**config.mk**
```make
export PLATFORM = asap7
export DESIGN_NAME = id_ex_ctrl_stage
export DESIGN_NICKNAME = d
export VERILOG_FILES = /design/src/rtl/cpu_ctrl_pkg.sv /design/src/rtl/bubble_seq.sv /design/src/rtl/id_ex_ctrl_stage.sv
export SDC_FILE = /design/constraint.sdc
export NUM_CORES = 1
export LEC_CHECK = 0
export ABC_CLOCK_PERIOD_IN_PS = 360
export BUFFER_PORTS_ARGS = -buffer_cell BUFx3_ASAP7_75t_R
export CORE_AREA = 1.2 1.2 9.2 8.6
export CORNER = TC
export DETAILED_ROUTE_END_ITERATION = 12
export DIE_AREA = 0 0 10.4 9.8
export GPL_ROUTABILITY_DRIVEN = 1
export MAX_ROUTING_LAYER = M5
export PLACE_DENSITY = 0.68
export SYNTH_ARGS = -nofsm -noshare
export SYNTH_HDL_FRONTEND = slang
export SYNTH_SLANG_ARGS = --single-unit
export TNS_END_PERCENT = 50
```
**constraint.sdc**
```tcl
# times in ps, capacitances in fF
create_clock -name clk_i -period 360 [get_ports clk_i]
set_clock_uncertainty 5 [all_clocks]
set_input_delay 18 -clock clk_i [delete_from_list [all_inputs] [get_ports clk_i]]
set_output_delay 18 -clock clk_i [all_outputs]
set_load 2 [all_outputs]
```
**src/rtl/cpu_ctrl_pkg.sv**
```systemverilog
// cpu_ctrl_pkg: shared control-bundle field positions, bubble value and ID/EX sequencer states
package cpu_ctrl_pkg;
  localparam int CTRL_ALUOP_LSB = 6;
  localparam int CTRL_ALUSRC = 5;
  localparam int CTRL_REGWRITE = 4;
  localparam int CTRL_MEMTOREG = 3;
  localparam int CTRL_MEMREAD = 2;
  localparam int CTRL_MEMWRITE = 1;
  localparam logic [7:0] CTRL_BUBBLE = '0;
  typedef enum logic {PASS, BUBBLE} bub_state_t;
endpackage

```
**src/rtl/bubble_seq.sv**
```systemverilog
// bubble_seq: load-use bubble sequencer deciding when ID/EX loads a bubble and IF/ID must hold
module bubble_seq
  import cpu_ctrl_pkg::*;
#(
  parameter int BUBBLES = 1
) (
  input  logic clk_i,
  input  logic rst_i,
  input  logic hazard_i,
  input  logic flush_i,
  input  logic stall_i,
  output logic insert_bubble,
  output logic hold_o
);
  bub_state_t state, state_n;
  logic [3:0] remaining, remaining_n;
  logic busy;
  assign busy = (state == BUBBLE) || hazard_i;
  assign insert_bubble = !flush_i && !stall_i && busy;
  assign hold_o = !rst_i && !flush_i && busy;
  always_comb begin
    state_n = state;
    remaining_n = remaining;
    if (flush_i) begin
      state_n = PASS;
      remaining_n = '0;
    end else if (!stall_i && state == BUBBLE) begin
      state_n = (remaining == 4'd1) ? PASS : BUBBLE;
      remaining_n = remaining - 4'd1;
    end else if (!stall_i && hazard_i) begin
      state_n = (BUBBLES == 1) ? PASS : BUBBLE;
      remaining_n = 4'(BUBBLES - 1);
    end
  end
  always_ff @(posedge clk_i) begin
    if (rst_i) begin
      state <= PASS;
      remaining <= '0;
    end else begin
      state <= state_n;
      remaining <= remaining_n;
    end
  end
endmodule

```
**src/rtl/id_ex_ctrl_stage.sv**
```systemverilog
// id_ex_ctrl_stage: ID/EX control/rd pipeline register with hazard bubbles, flush, stall and bubble stats
module id_ex_ctrl_stage
  import cpu_ctrl_pkg::*;
#(
  parameter int CTRL_W = 8,
  parameter int REG_ADDR_W = 5,
  parameter int BUBBLES = 1,
  parameter int CNT_W = 16
) (
  input  logic                  clk_i,
  input  logic                  rst_i,
  input  logic [CTRL_W-1:0]     ctrl_i,
  input  logic [REG_ADDR_W-1:0] rd_i,
  input  logic                  valid_i,
  input  logic                  hazard_i,
  input  logic                  flush_i,
  input  logic                  stall_i,
  output logic [CTRL_W-1:0]     ctrl_o,
  output logic [REG_ADDR_W-1:0] rd_o,
  output logic                  valid_o,
  output logic                  hold_o,
  output logic [CNT_W-1:0]      bubble_cnt_o
);
  logic insert_bubble;
  bubble_seq #(.BUBBLES(BUBBLES)) u_seq (
    .clk_i(clk_i),
    .rst_i(rst_i),
    .hazard_i(hazard_i),
    .flush_i(flush_i),
    .stall_i(stall_i),
    .insert_bubble(insert_bubble),
    .hold_o(hold_o)
  );
  always_ff @(posedge clk_i) begin
    if (rst_i || flush_i || (!stall_i && insert_bubble)) begin
      ctrl_o <= CTRL_W'(CTRL_BUBBLE);
      rd_o <= '0;
      valid_o <= 1'b0;
    end else if (!stall_i) begin
      ctrl_o <= valid_i ? ctrl_i : '0;
      rd_o <= valid_i ? rd_i : '0;
      valid_o <= valid_i;
    end
  end
  // flush bubbles are squashes, not hazard bubbles, so insert_bubble already excludes them
  always_ff @(posedge clk_i) begin
    if (rst_i) bubble_cnt_o <= '0;
    else if (insert_bubble && bubble_cnt_o != '1) bubble_cnt_o <= bubble_cnt_o + CNT_W'(1);
  end
endmodule

```
==> results of run 1 <==
==> cell type report <==
class                           count  area share
Sequential cell                    35       0.322
Timing Repair Buffer               66       0.174
Tap cell                           52      0.0479
Clock buffer                        8      0.0308
Multi-Input combinational cell    106       0.369
Inverter                           40      0.0552
==> through the flow <==
step	instance area, µm²	std cells
after floorplan	24.3	190
after global placement	29.5	282
after detailed placement	29.5	282
after CTS	31.6	306
after global routing	31.7	307
final	31.7	307
==> kinds of logic (layout without fill, tap and decap cells) <==
| logic type | Yosys count | after routing |
|---|---|---|
| AOI/OAI and AO/OA | 39 | 39 |
| xor gates and xnor gates | 4 | 4 |
| and+or+nand+nor | 63 | 63 |
| DFF | 35 | 35 |
| buffers and inverters | 49 | 114 |
==> repair_timing <==
action / in CTS / in global routing
hold buffers: 16 / 1
gates resized for setup: 0 / 0
endpoints found under the hold margin: 22 / 1
endpoints found under the setup margin: 0 / 0
==> per-layer routing <==
| layer | global-route usage | share of wire | up-vias |
|---|---|---|---|
| M4 | 0.0251 | 0.081 | 21 |
| M3 | 0.105 | 0.44 | 107 |
| M2 | 0.136 | 0.44 | 907 |
| M7 | - | 0 | - |
| M5 | 0.0194 | 0.035 | 0 |
| M6 | - | 0 | 0 |
| M1 | - | - | 750 |
==> power breakdown <==
part / leakage, nW / total, W / internal [W] / switching (W)
Clock: 1.26 / 0.0000879 / 0.0000489 / 0.0000390
Combinational: 22.3 / 0.0000204 / 0.0000115 / 0.00000885
Sequential: 7.67 / 0.000116 / 0.000115 / 0.000000595
Total: 31.2 / 0.000224 / 0.000176 / 0.0000485
==> registers in the layout (all words and copies together) (netlist names) <==
| name | cells |
|---|---|
| bubble_cnt_o | 16 |
| ctrl_o | 8 |
| rd_o | 5 |
| u_seq.remaining | 4 |
| u_seq.state | 1 |
| valid_o | 1 |
==> path summary, 6_finish.rpt <==
check	from	to	cells after the start
worst min register to register	bubble_cnt_o[15]$_SDFFE_PP0P_	bubble_cnt_o[15]$_SDFFE_PP0P_	1
worst max-delay path	u_seq.state$_SDFFE_PP0P_	bubble_cnt_o[14]$_SDFFE_PP0P_	5
worst max register to register	u_seq.state$_SDFFE_PP0P_	bubble_cnt_o[14]$_SDFFE_PP0P_	5
worst min-delay path	rst_i	bubble_cnt_o[15]$_SDFFE_PP0P_	4
==> Yosys cell counts, types with 3 or more instances <==
library cell,count
AOI211x1,3
DFFHQNx1,35
AO21x1,6
NOR2x1,6
OA211x2,6
XNOR2x1,3
BUFx2,7
OR4x1,8
NAND2x1,4
OR3x1,5
INVx1,40
AND3x1,5
OR2x2,5
OA21x2,6
AO22x1,13
AND2x2,19
==> tightest hold or removal path: cells and delay by family <==
kind	cells	cell delay, ps
simple gates	1	19
compound gates	1	9
buf+inv	2	34
==> impl_metrics.csv, run 1 <==
group,metric,value,unit
placed_design,port_buffers,49,
logic_synthesis,synth-simple-area-share,0.255,
routing,first_iter_violations,58,
layout,seqCellArea,10.2,µm²
logic_synthesis,synth_seq_cells,35,
setup_path,path_class,"flop to flop",
routing,vias_per_cell,5.81,
layout,utilization,0.568,
setup_path,crit_fanout,7,
clock_network,clockBufferDepth,2,
die,die_area,102,µm²
routing,num_vias,1785,
routing,wl_per_cell,1.57,µm
clock_network,cts_buffers,5,
clock_network,cts_root_buf,"BUFx2",
die,die_w,10.4,µm
global_route,first_global_vias,1730,
die,core_area,55.7,µm²
clock_network,cts_tree,"done",
sta,final-max-slew-violation-count,0,
logic_synthesis,synth_warnings,1,
global_route,overflow,0,
run_status,outcome,"finished clean",
layout,area_growth,30.1,%
power,power_density,7090,mW/mm²
routing,ant_nets,0,
power,vdd_drop_max,1.86,mV
setup_path,end_kind,"flop",
logic_synthesis,synth_top_cell_by_area,"DFFHQNx1",
sta,fin_crit_sh,0.782,
logic_synthesis,yosysUniqueCellTypes,30,
job,drv_cap,0,
setup_path,cp.required,395,ps
sta,final-hold-violation-count,0,
clock_network,h-tree-depth,2,
clock_network,cts_setup_buffers,0,
sta,min_period,282,ps
sta,relSlewSlack,0.741,
logic_synthesis,seq_area_frac_synth,0.419,
logic_synthesis,synth_xor_area_frac,0.0282,
setup_path,arrival,317,ps
logic_synthesis,synth_fa_ha_area_frac,0,
placed_design,place_ws,78.3,ps
layout,finalNetCount,273,
setup_path,slowest_stage,"DFFHQNx1",
layout,drive_gt1_frac,0.459,
global_route,grt_use_total,0.0760,
die,die_h,9.80,µm
routing,m3_length,210,µm
power,power.leakage,31.2,nW
sta,rsz0062_at_grt,"no",
die,rows,26,
setup_path,crit_path_max_incr_delay,74,ps
logic_synthesis,synth_area,24.3,µm²
layout,num-fill-cells,274,
logic_synthesis,avgSynthCellArea,0.128,µm²
routing,drc,0,
routing,dr_wl_m4,39,µm
die,ios,50,
worst_hold_path,hp-class,"primary input to flop",
power,total_power,0.000224,W
layout,final_common_cell,"BUFx3",
logic_synthesis,syn_inst,190,
die,start_util,0.437,
sta,tightestPinTransition,82.7,ps
global_route,grt_pass1_wl,790,µm
placed_design,dp_hpwl,342,µm
layout,multi_input_area,11.7,µm²
logic_synthesis,synth_top_area_share,0.419,
sta,tns,0,ps
clock_network,worstSkewPairLatency,52,ps
logic_synthesis,synth_comb_area_leader,"simple AND/OR/NAND/NOR gates",
routing,wl_m2,214,µm
global_route,grt_max_degree,20,
sta,setup_ws,78.3,ps
routing,drtPass1Iterations,2,
setup_path,worstPathCellList,"INVx1, OA211x2, AND3x1, AO21x1, AND3x2",
sta,fmax,3550,MHz
setup_path,start_kind,"flop",
setup_path,path_delay_family,"simple AND/OR/NAND/NOR gates",
layout,n_antenna_cell,0,
logic_synthesis,synth_area_leaders,"DFFHQNx1 42%, INVx1 7.2%, AO22x1 7.0%",
setup_path,r2r_slack,78,ps
logic_synthesis,synth_ff_type,"DFFHQNx1",
routing,wirelength,482,µm
layout,mostFrequentLayoutCells,"49 x BUFx3, 40 x INVx1, 35 x DFFHQNx1, 22 x BUFx2, 19 x AND2x2",
sta,worst_hold_slack,5.62,ps
logic_synthesis,syn-num-nets,209,
placed_design,gp_congestion,0.549,
logic_synthesis,synth_compound_area_frac,0.197,
logic_synthesis,ys_async_sr_fraction,0,
clock_network,clkTransAtPathRegs,32,ps
clock_network,clock-sinks,35,
setup_path,cp_num_buf_inv,1,
sta,final-setup-viol-count,0,
Power figures use the tool's default switching activity.
==> run 2: changes to the inputs <==
- ABC_CLOCK_PERIOD_IN_PS: 360 -> 260
- clock period: 360 -> 260 ps (I/O delays scaled with it)
==> run 2 against run 1 <==
Die area stayed put. Via count increased by 13%. Design area increased by 9.8%. Power is 30% higher. Worst hold slack got worse by 2.5 ps. Critical path depth unchanged. Sequential power up 39%. Cell count rose by 13%.
==> impl_metrics.csv, run 2 (synthesis results as in run 1) <==
group,metric,value,unit
sta,fmax,3900,MHz
layout,reg_top3,"bubble_cnt_o x16, ctrl_o x8, rd_o x5",
sta,fin_crit_sh,0.986,
setup_path,critPathCapture,"bubble_cnt_o[6]$_SDFFE_PP0P_",
die,die_w,10.4,µm
layout,final_cell_area,34.8,µm²
routing,wl_m2,233,µm
sta,relSlewSlack,0.749,
layout,finalNetCount,313,
clock_network,worstSkewPairLatency,52,ps
setup_path,end_kind,"flop",
clock_network,cts_root_buf,"BUFx2",
layout,final_common_cell,"BUFx3",
routing,m3_length,248,µm
global_route,grt_pass1_wl,814,µm
clock_network,cts-resized-gates,0,
power,vdd_drop_max,2.05,mV
global_route,grt_use_total,0.0801,
routing,maxUsedRoutingLayer,"M5",
sta,final-max-slew-violation-count,0,
routing,wl_per_cell,1.53,µm
job,drv_cap,0,
setup_path,critical_path_cell_count,5,
sta,final-setup-viol-count,0,
global_route,grt_max_degree,15,
setup_path,worstPathCellList,"OR4x1, OR4x2, NAND3x2, BUFx3, AND3x2",
global_route,first_global_vias,1769,
die,ios,50,
setup_path,path_delay_family,"simple AND/OR/NAND/NOR gates",
placed_design,port_buffers,49,
clock_network,clockBufferDepth,2,
layout,n_antenna_cell,0,
setup_path,r2r_slack,4,ps
setup_path,path_class,"flop to flop",
die,die_h,9.80,µm
clock_network,clkTransAtPathRegs,37,ps
setup_path,reg2reg_to,"bubble_cnt_o[6]$_SDFFE_PP0P_",
die,start_util,0.437,
routing,num_vias,2013,
clock_network,cts_buffers,5,
sta,tightestPinTransition,80.2,ps
setup_path,crit_start,"bubble_cnt_o[10]$_SDFFE_PP0P_",
routing,wirelength,532,µm
sta,rsz0062_at_grt,"yes",
routing,first_iter_violations,26,
layout,mostFrequentLayoutCells,"76 x BUFx3, 39 x INVx1, 35 x DFFHQNx1, 35 x BUFx2, 19 x AND2x2",
placed_design,place_area,31.3,µm²
layout,layout.cells.non_filler,347,
clock_network,cts_tree,"done",
setup_path,start_kind,"flop",
setup_path,cp_num_buf_inv,1,
die,rows,26,
setup_path,crit_fanout,4,
setup_path,r2r_start,"bubble_cnt_o[10]$_SDFFE_PP0P_",
routing,vias_per_cell,5.80,
layout,largest_reg_flops,16,
layout,num-fill-cells,297,
routing,drtPass1Iterations,2,
setup_path,arrival,292,ps
sta,min_period,256,ps
global_route,overflow,0,
routing,drc,0,
power,power.leakage,37.3,nW
setup_path,r2r_cells,5,
clock_network,h-tree-depth,2,
placed_design,dp_cells,303,
setup_path,slowest_stage,"DFFHQNx1",
layout,drive_gt1_frac,0.536,
run_status,outcome,"finished clean",
placed_design,dp_hpwl,363,µm
die,core_area,55.7,µm²
setup_path,crit_path_max_incr_delay,61,ps
placed_design,gp_congestion,0.567,
die,die_area,102,µm²
setup_path,cp.required,295,ps
power,power_density,8370,mW/mm²
routing,dr_wl_m4,36,µm
layout,area_growth,42.8,%
routing,ant_nets,0,
layout,top_register,"bubble_cnt_o",
worst_hold_path,min_path_cells,4,
clock_network,clock-sinks,35,
worst_hold_path,hp-class,"primary input to flop",
sta,final-hold-violation-count,0,
[run 2: changes by cell type in the layout (fill, tap and decap cells not counted)]
| cell | delta |
|---|---|
| BUFx3 | +27 |
| BUFx2 | +13 |
| BUFx10 | -2 |
| INVx1 | -1 |
| INVx2 | +1 |
| INVx3 | +1 |
| INVx5 | +1 |
[run 2: area by class of cell]
type,count,area (µm²),share of cell area
flip-flops and latches,35,10.2,0.294
well taps,52,1.52,0.0436
inverters,40,1.76,0.0508
multi-input cells,106,11.7,0.336
clock inverters,2,0.175,0.00503
clock buffers,6,0.569,0.0164
repair buffers,106,8.84,0.254
[run 2: what timing repair did]
action                                 in CTS  in global routing
setup buffers                               2                  4
endpoints found under the hold margin      22                  7
gates cloned                                0                  0
setup endpoints to repair                   3                  6
hold buffers                               23                  7
pin swaps                                   2                  5
[run 2: worst min path at each step]
stage                     startpoint                               to  slack (ps)
after floorplan              flush_i  u_seq.remaining[1]$_SDFFE_PP0P_          26
after global placement         rst_i    bubble_cnt_o[15]$_SDFFE_PP0P_          32
after detailed placement       rst_i    bubble_cnt_o[15]$_SDFFE_PP0P_          32
after CTS                  ctrl_i[4]           ctrl_o[4]$_SDFFE_PP0N_       0.008
after global routing       ctrl_i[7]           ctrl_o[7]$_SDFFE_PP0N_         0.5
final                        flush_i  u_seq.remaining[2]$_SDFFE_PP0P_           3
[run 2: worst register-to-register path: cells and delay by family, from the launching register on]
family        cells  stage delay [ps]
buf+inv           1               23
flops             1               61
simple gates      4              155
[run 2: power breakdown]
part,switching [W],total (W),leakage [nW],internal (W)
Sequential,0.000000807,0.000161,7.67,0.000160
Combinational,0.0000132,0.0000320,28.8,0.0000187
Clock,0.0000587,0.0000985,0.853,0.0000398
Total,0.0000728,0.000291,37.3,0.000218
[run 2: through the flow]
step	hold slack, ps	utilization	setup slack [ps]	TNS (ps)	power [W]
6_report	3.09	0.624	3.53	0	0.000291
5_1_grt	0.508	0.624	-2.03	-5.76	0.000299
4_1_cts	0.00815	0.608	0.575	0	0.000291
3_5_place_dp	32.5	0.562	-1.41	-1.73	0.000192
3_3_place_gp	32.4	0.562	1.97	0	0.000192
2_1_floorplan	25.9	-	-7.79	-19.2	0.000183
[run 2: routing by layer]
layer  vias up  track usage
M2        1061        0.150
M1         831            -
M4          17       0.0176
M7           -            -
M6           0            -
M5           0       0.0206
M3         104        0.112
==> run 3: changes to the inputs <==
- CTS_CLUSTER_SIZE: not set -> 16
- SYNTH_HIERARCHICAL: not set -> 1
- SYNTH_MINIMUM_KEEP_SIZE: not set -> 0
==> run 3 against run 2 <==
The run now ends with setup timing unresolved. Design area fell by 0.17%. Via count decreased by 0.65%. Cell count grew 1.4%. Combinational power grew 7.2%. Non-clock buffer count decreased by 5. Maximum frequency down 3.6%. Wire length shrank 2.4%. Largest power group unchanged. Synthesized cell count grew 2.6%. Critical endpoint is now bubble_cnt_o[12]$_SDFFE_PP0P_.
==> impl_metrics.csv, run 3 <==
group,metric,value,unit
logic_synthesis,syn_inst,195,
layout,mostFrequentLayoutCells,"71 x BUFx3, 40 x INVx1, 35 x DFFHQNx1, 35 x BUFx2, 26 x AND2x2",
die,ios,50,
sta,setup_ws,-6.11,ps
placed_design,port_buffers,49,
placed_design,dp_hpwl,367,µm
layout,final_cell_area,34.7,µm²
clock_network,worstSkewPairLatency,55,ps
routing,drtPass1Iterations,3,
job,drv_cap,0,
logic_synthesis,synth_most_common_cell,"INVx1",
layout,top_register,"bubble_cnt_o",
placed_design,gp_congestion,0.536,
setup_path,cp.required,299,ps
routing,wl_per_cell,1.47,µm
global_route,grt_pass1_wl,851,µm
run_status,violations,"setup timing",
sta,worst_hold_slack,2.65,ps
die,core_area,55.7,µm²
setup_path,crit_path_max_incr_delay,62,ps
run_status,outcome,"finished, violations left",
clock_network,clockBufferDepth,2,
die,rows,26,
die,die_w,10.4,µm
routing,m3_length,231,µm
routing,num_vias,2000,
power,power.leakage,37.0,nW
sta,tightestPinTransition,66.8,ps
logic_synthesis,synth_warnings,33,
die,start_util,0.436,
worst_hold_path,hp-class,"primary input to flop",
setup_path,crit_fanout,4,
layout,finalNetCount,318,
worst_hold_path,min_path_cells,4,
sta,tns,-13.8,ps
setup_path,cp_num_buf_inv,0,
logic_synthesis,synth_area,24.3,µm²
routing,drc,0,
layout,drive_gt1_frac,0.527,
die,die_h,9.80,µm
routing,vias_per_cell,5.68,
clock_network,clock-sinks,35,
clock_network,cts_tree,"done",
routing,ant_nets,0,
layout,n_antenna_cell,0,
placed_design,place_area,31.6,µm²
power,power_density,8500,mW/mm²
global_route,first_global_vias,1891,
layout,multi_input_area,12.0,µm²
sta,final-max-slew-violation-count,0,
layout,area_growth,42.9,%
setup_path,path_class,"flop to flop",
logic_synthesis,synth_ff_type,"DFFHQNx1",
die,die_area,102,µm²
clock_network,cts_root_buf,"BUFx2",
logic_synthesis,yosys-top-cells-count,"42 x INVx1, 35 x DFFHQNx1, 26 x AND2x2",
setup_path,slowest_stage,"DFFHQNx1",
logic_synthesis,synth_top_area_share,0.420,
routing,dr_wl_m4,30,µm
layout,seqCellArea,10.2,µm²
setup_path,path_delay_family,"simple AND/OR/NAND/NOR gates",
logic_synthesis,seq_area_frac_synth,0.420,
clock_network,clkTransAtPathRegs,38,ps
layout,largest_reg_flops,16,
clock_network,cts_buffers,5,
layout,num-fill-cells,308,
setup_path,r2r_cells,5,
clock_network,h-tree-depth,2,
sta,fin_crit_sh,1.02,
power,vdd_drop_max,2.22,mV
routing,wl_m2,231,µm
logic_synthesis,yosysUniqueCellTypes,23,
layout,utilization,0.623,
setup_path,end_kind,"flop",
layout,final_common_cell,"BUFx3",
setup_path,worstPathCellList,"OR5x1, OR4x1, AO21x1, XNOR2x2, AND2x2",
logic_synthesis,ys_async_sr_fraction,0,
layout,reg_top3,"bubble_cnt_o x16, ctrl_o x8, rd_o x5",
sta,rsz0062_at_grt,"yes",
setup_path,start_kind,"flop",
sta,fmax,3760,MHz
logic_synthesis,syn-num-nets,214,
routing,wirelength,519,µm
global_route,overflow,0,
global_route,grt_use_total,0.0831,
logic_synthesis,avgSynthCellArea,0.125,µm²
logic_synthesis,synth_area_leaders,"DFFHQNx1 42%, AND2x2 9.4%, INVx1 7.6%",
global_route,grt_max_degree,18,
setup_path,arrival,305,ps
routing,first_iter_violations,61,
logic_synthesis,synth_top_cell_by_area,"DFFHQNx1",
logic_synthesis,synth_seq_cells,35,
sta,relSlewSlack,0.791,
setup_path,critical_path_cell_count,5,
sta,final-setup-viol-count,3,
sta,final-hold-violation-count,0,
sta,min_period,266,ps
==> run 3: power by group <==
part	switching [W]	total (W)	internal, W
Clock	0.0000606	0.000100	0.0000397
Combinational	0.0000141	0.0000343	0.0000202
Sequential	0.000000592	0.000161	0.000160
Total	0.0000752	0.000295	0.000220
==> run 3: final timing paths <==
kind | startpoint | end | slack, ps
worst max-delay path | bubble_cnt_o[2]$_SDFFE_PP0P_ | bubble_cnt_o[12]$_SDFFE_PP0P_ | -6
worst min-delay path | flush_i | u_seq/remaining[1]$_SDFFE_PP0P_ | 3
worst max register to register | bubble_cnt_o[2]$_SDFFE_PP0P_ | bubble_cnt_o[12]$_SDFFE_PP0P_ | -6
worst min register to register | bubble_cnt_o[15]$_SDFFE_PP0P_ | bubble_cnt_o[15]$_SDFFE_PP0P_ | 62
==> run 3: cell families (layout without fill, tap and decap cells) <==
group	after synthesis	after routing	share of synthesized area
compound gates	37	37	0.176
xor+xnor	8	8	0.0534
flops	35	35	0.420
simple gates	69	69	0.263
buf+inv	46	151	0.0876
==> run 3: tightest hold or removal path, stage by stage <==
cell and delay, ps:
BUFx2 13, BUFx3 18, NOR2x1 17, OA21x2 21
==> run 3: metal layers <==
metal | vias to the layer above | part of all wire | GRT usage
M1 | 848 | - | -
M2 | 1026 | 0.45 | 0.148
M3 | 95 | 0.45 | 0.117
M4 | 31 | 0.058 | 0.0223
M5 | 0 | 0.048 | 0.0255
M6 | 0 | 0 | -
M7 | - | 0 | -
==> run 3: repair_timing <==
action                                  4_1_cts  5_1_grt
pin swaps                                     5        1
setup buffers                                 2        0
endpoints found under the setup margin        8       10
gates resized for setup                       0        1
hold endpoints to repair                     19        1
hold buffers                                 29        1
==> run 3: final cells by class <==
cell class / instances / share of cell area
repair buffers: 101 / 0.242
inverters: 42 / 0.0538
well taps: 52 / 0.0437
clock buffers: 6 / 0.0164
multi-input cells: 114 / 0.345
flip-flops and latches: 35 / 0.294
clock inverters: 2 / 0.00504
==> run 3: through the flow <==
stage / power, W / worst slack [ps] / cells
after global routing: 0.000303 / -14.9 / 352
after global placement: 0.000194 / -7.55 / 312
after detailed placement: 0.000194 / -9.51 / 312
after CTS: 0.000296 / -6.56 / 351
after floorplan: 0.000182 / -14.5 / 195
final: 0.000295 / -6.11 / 352
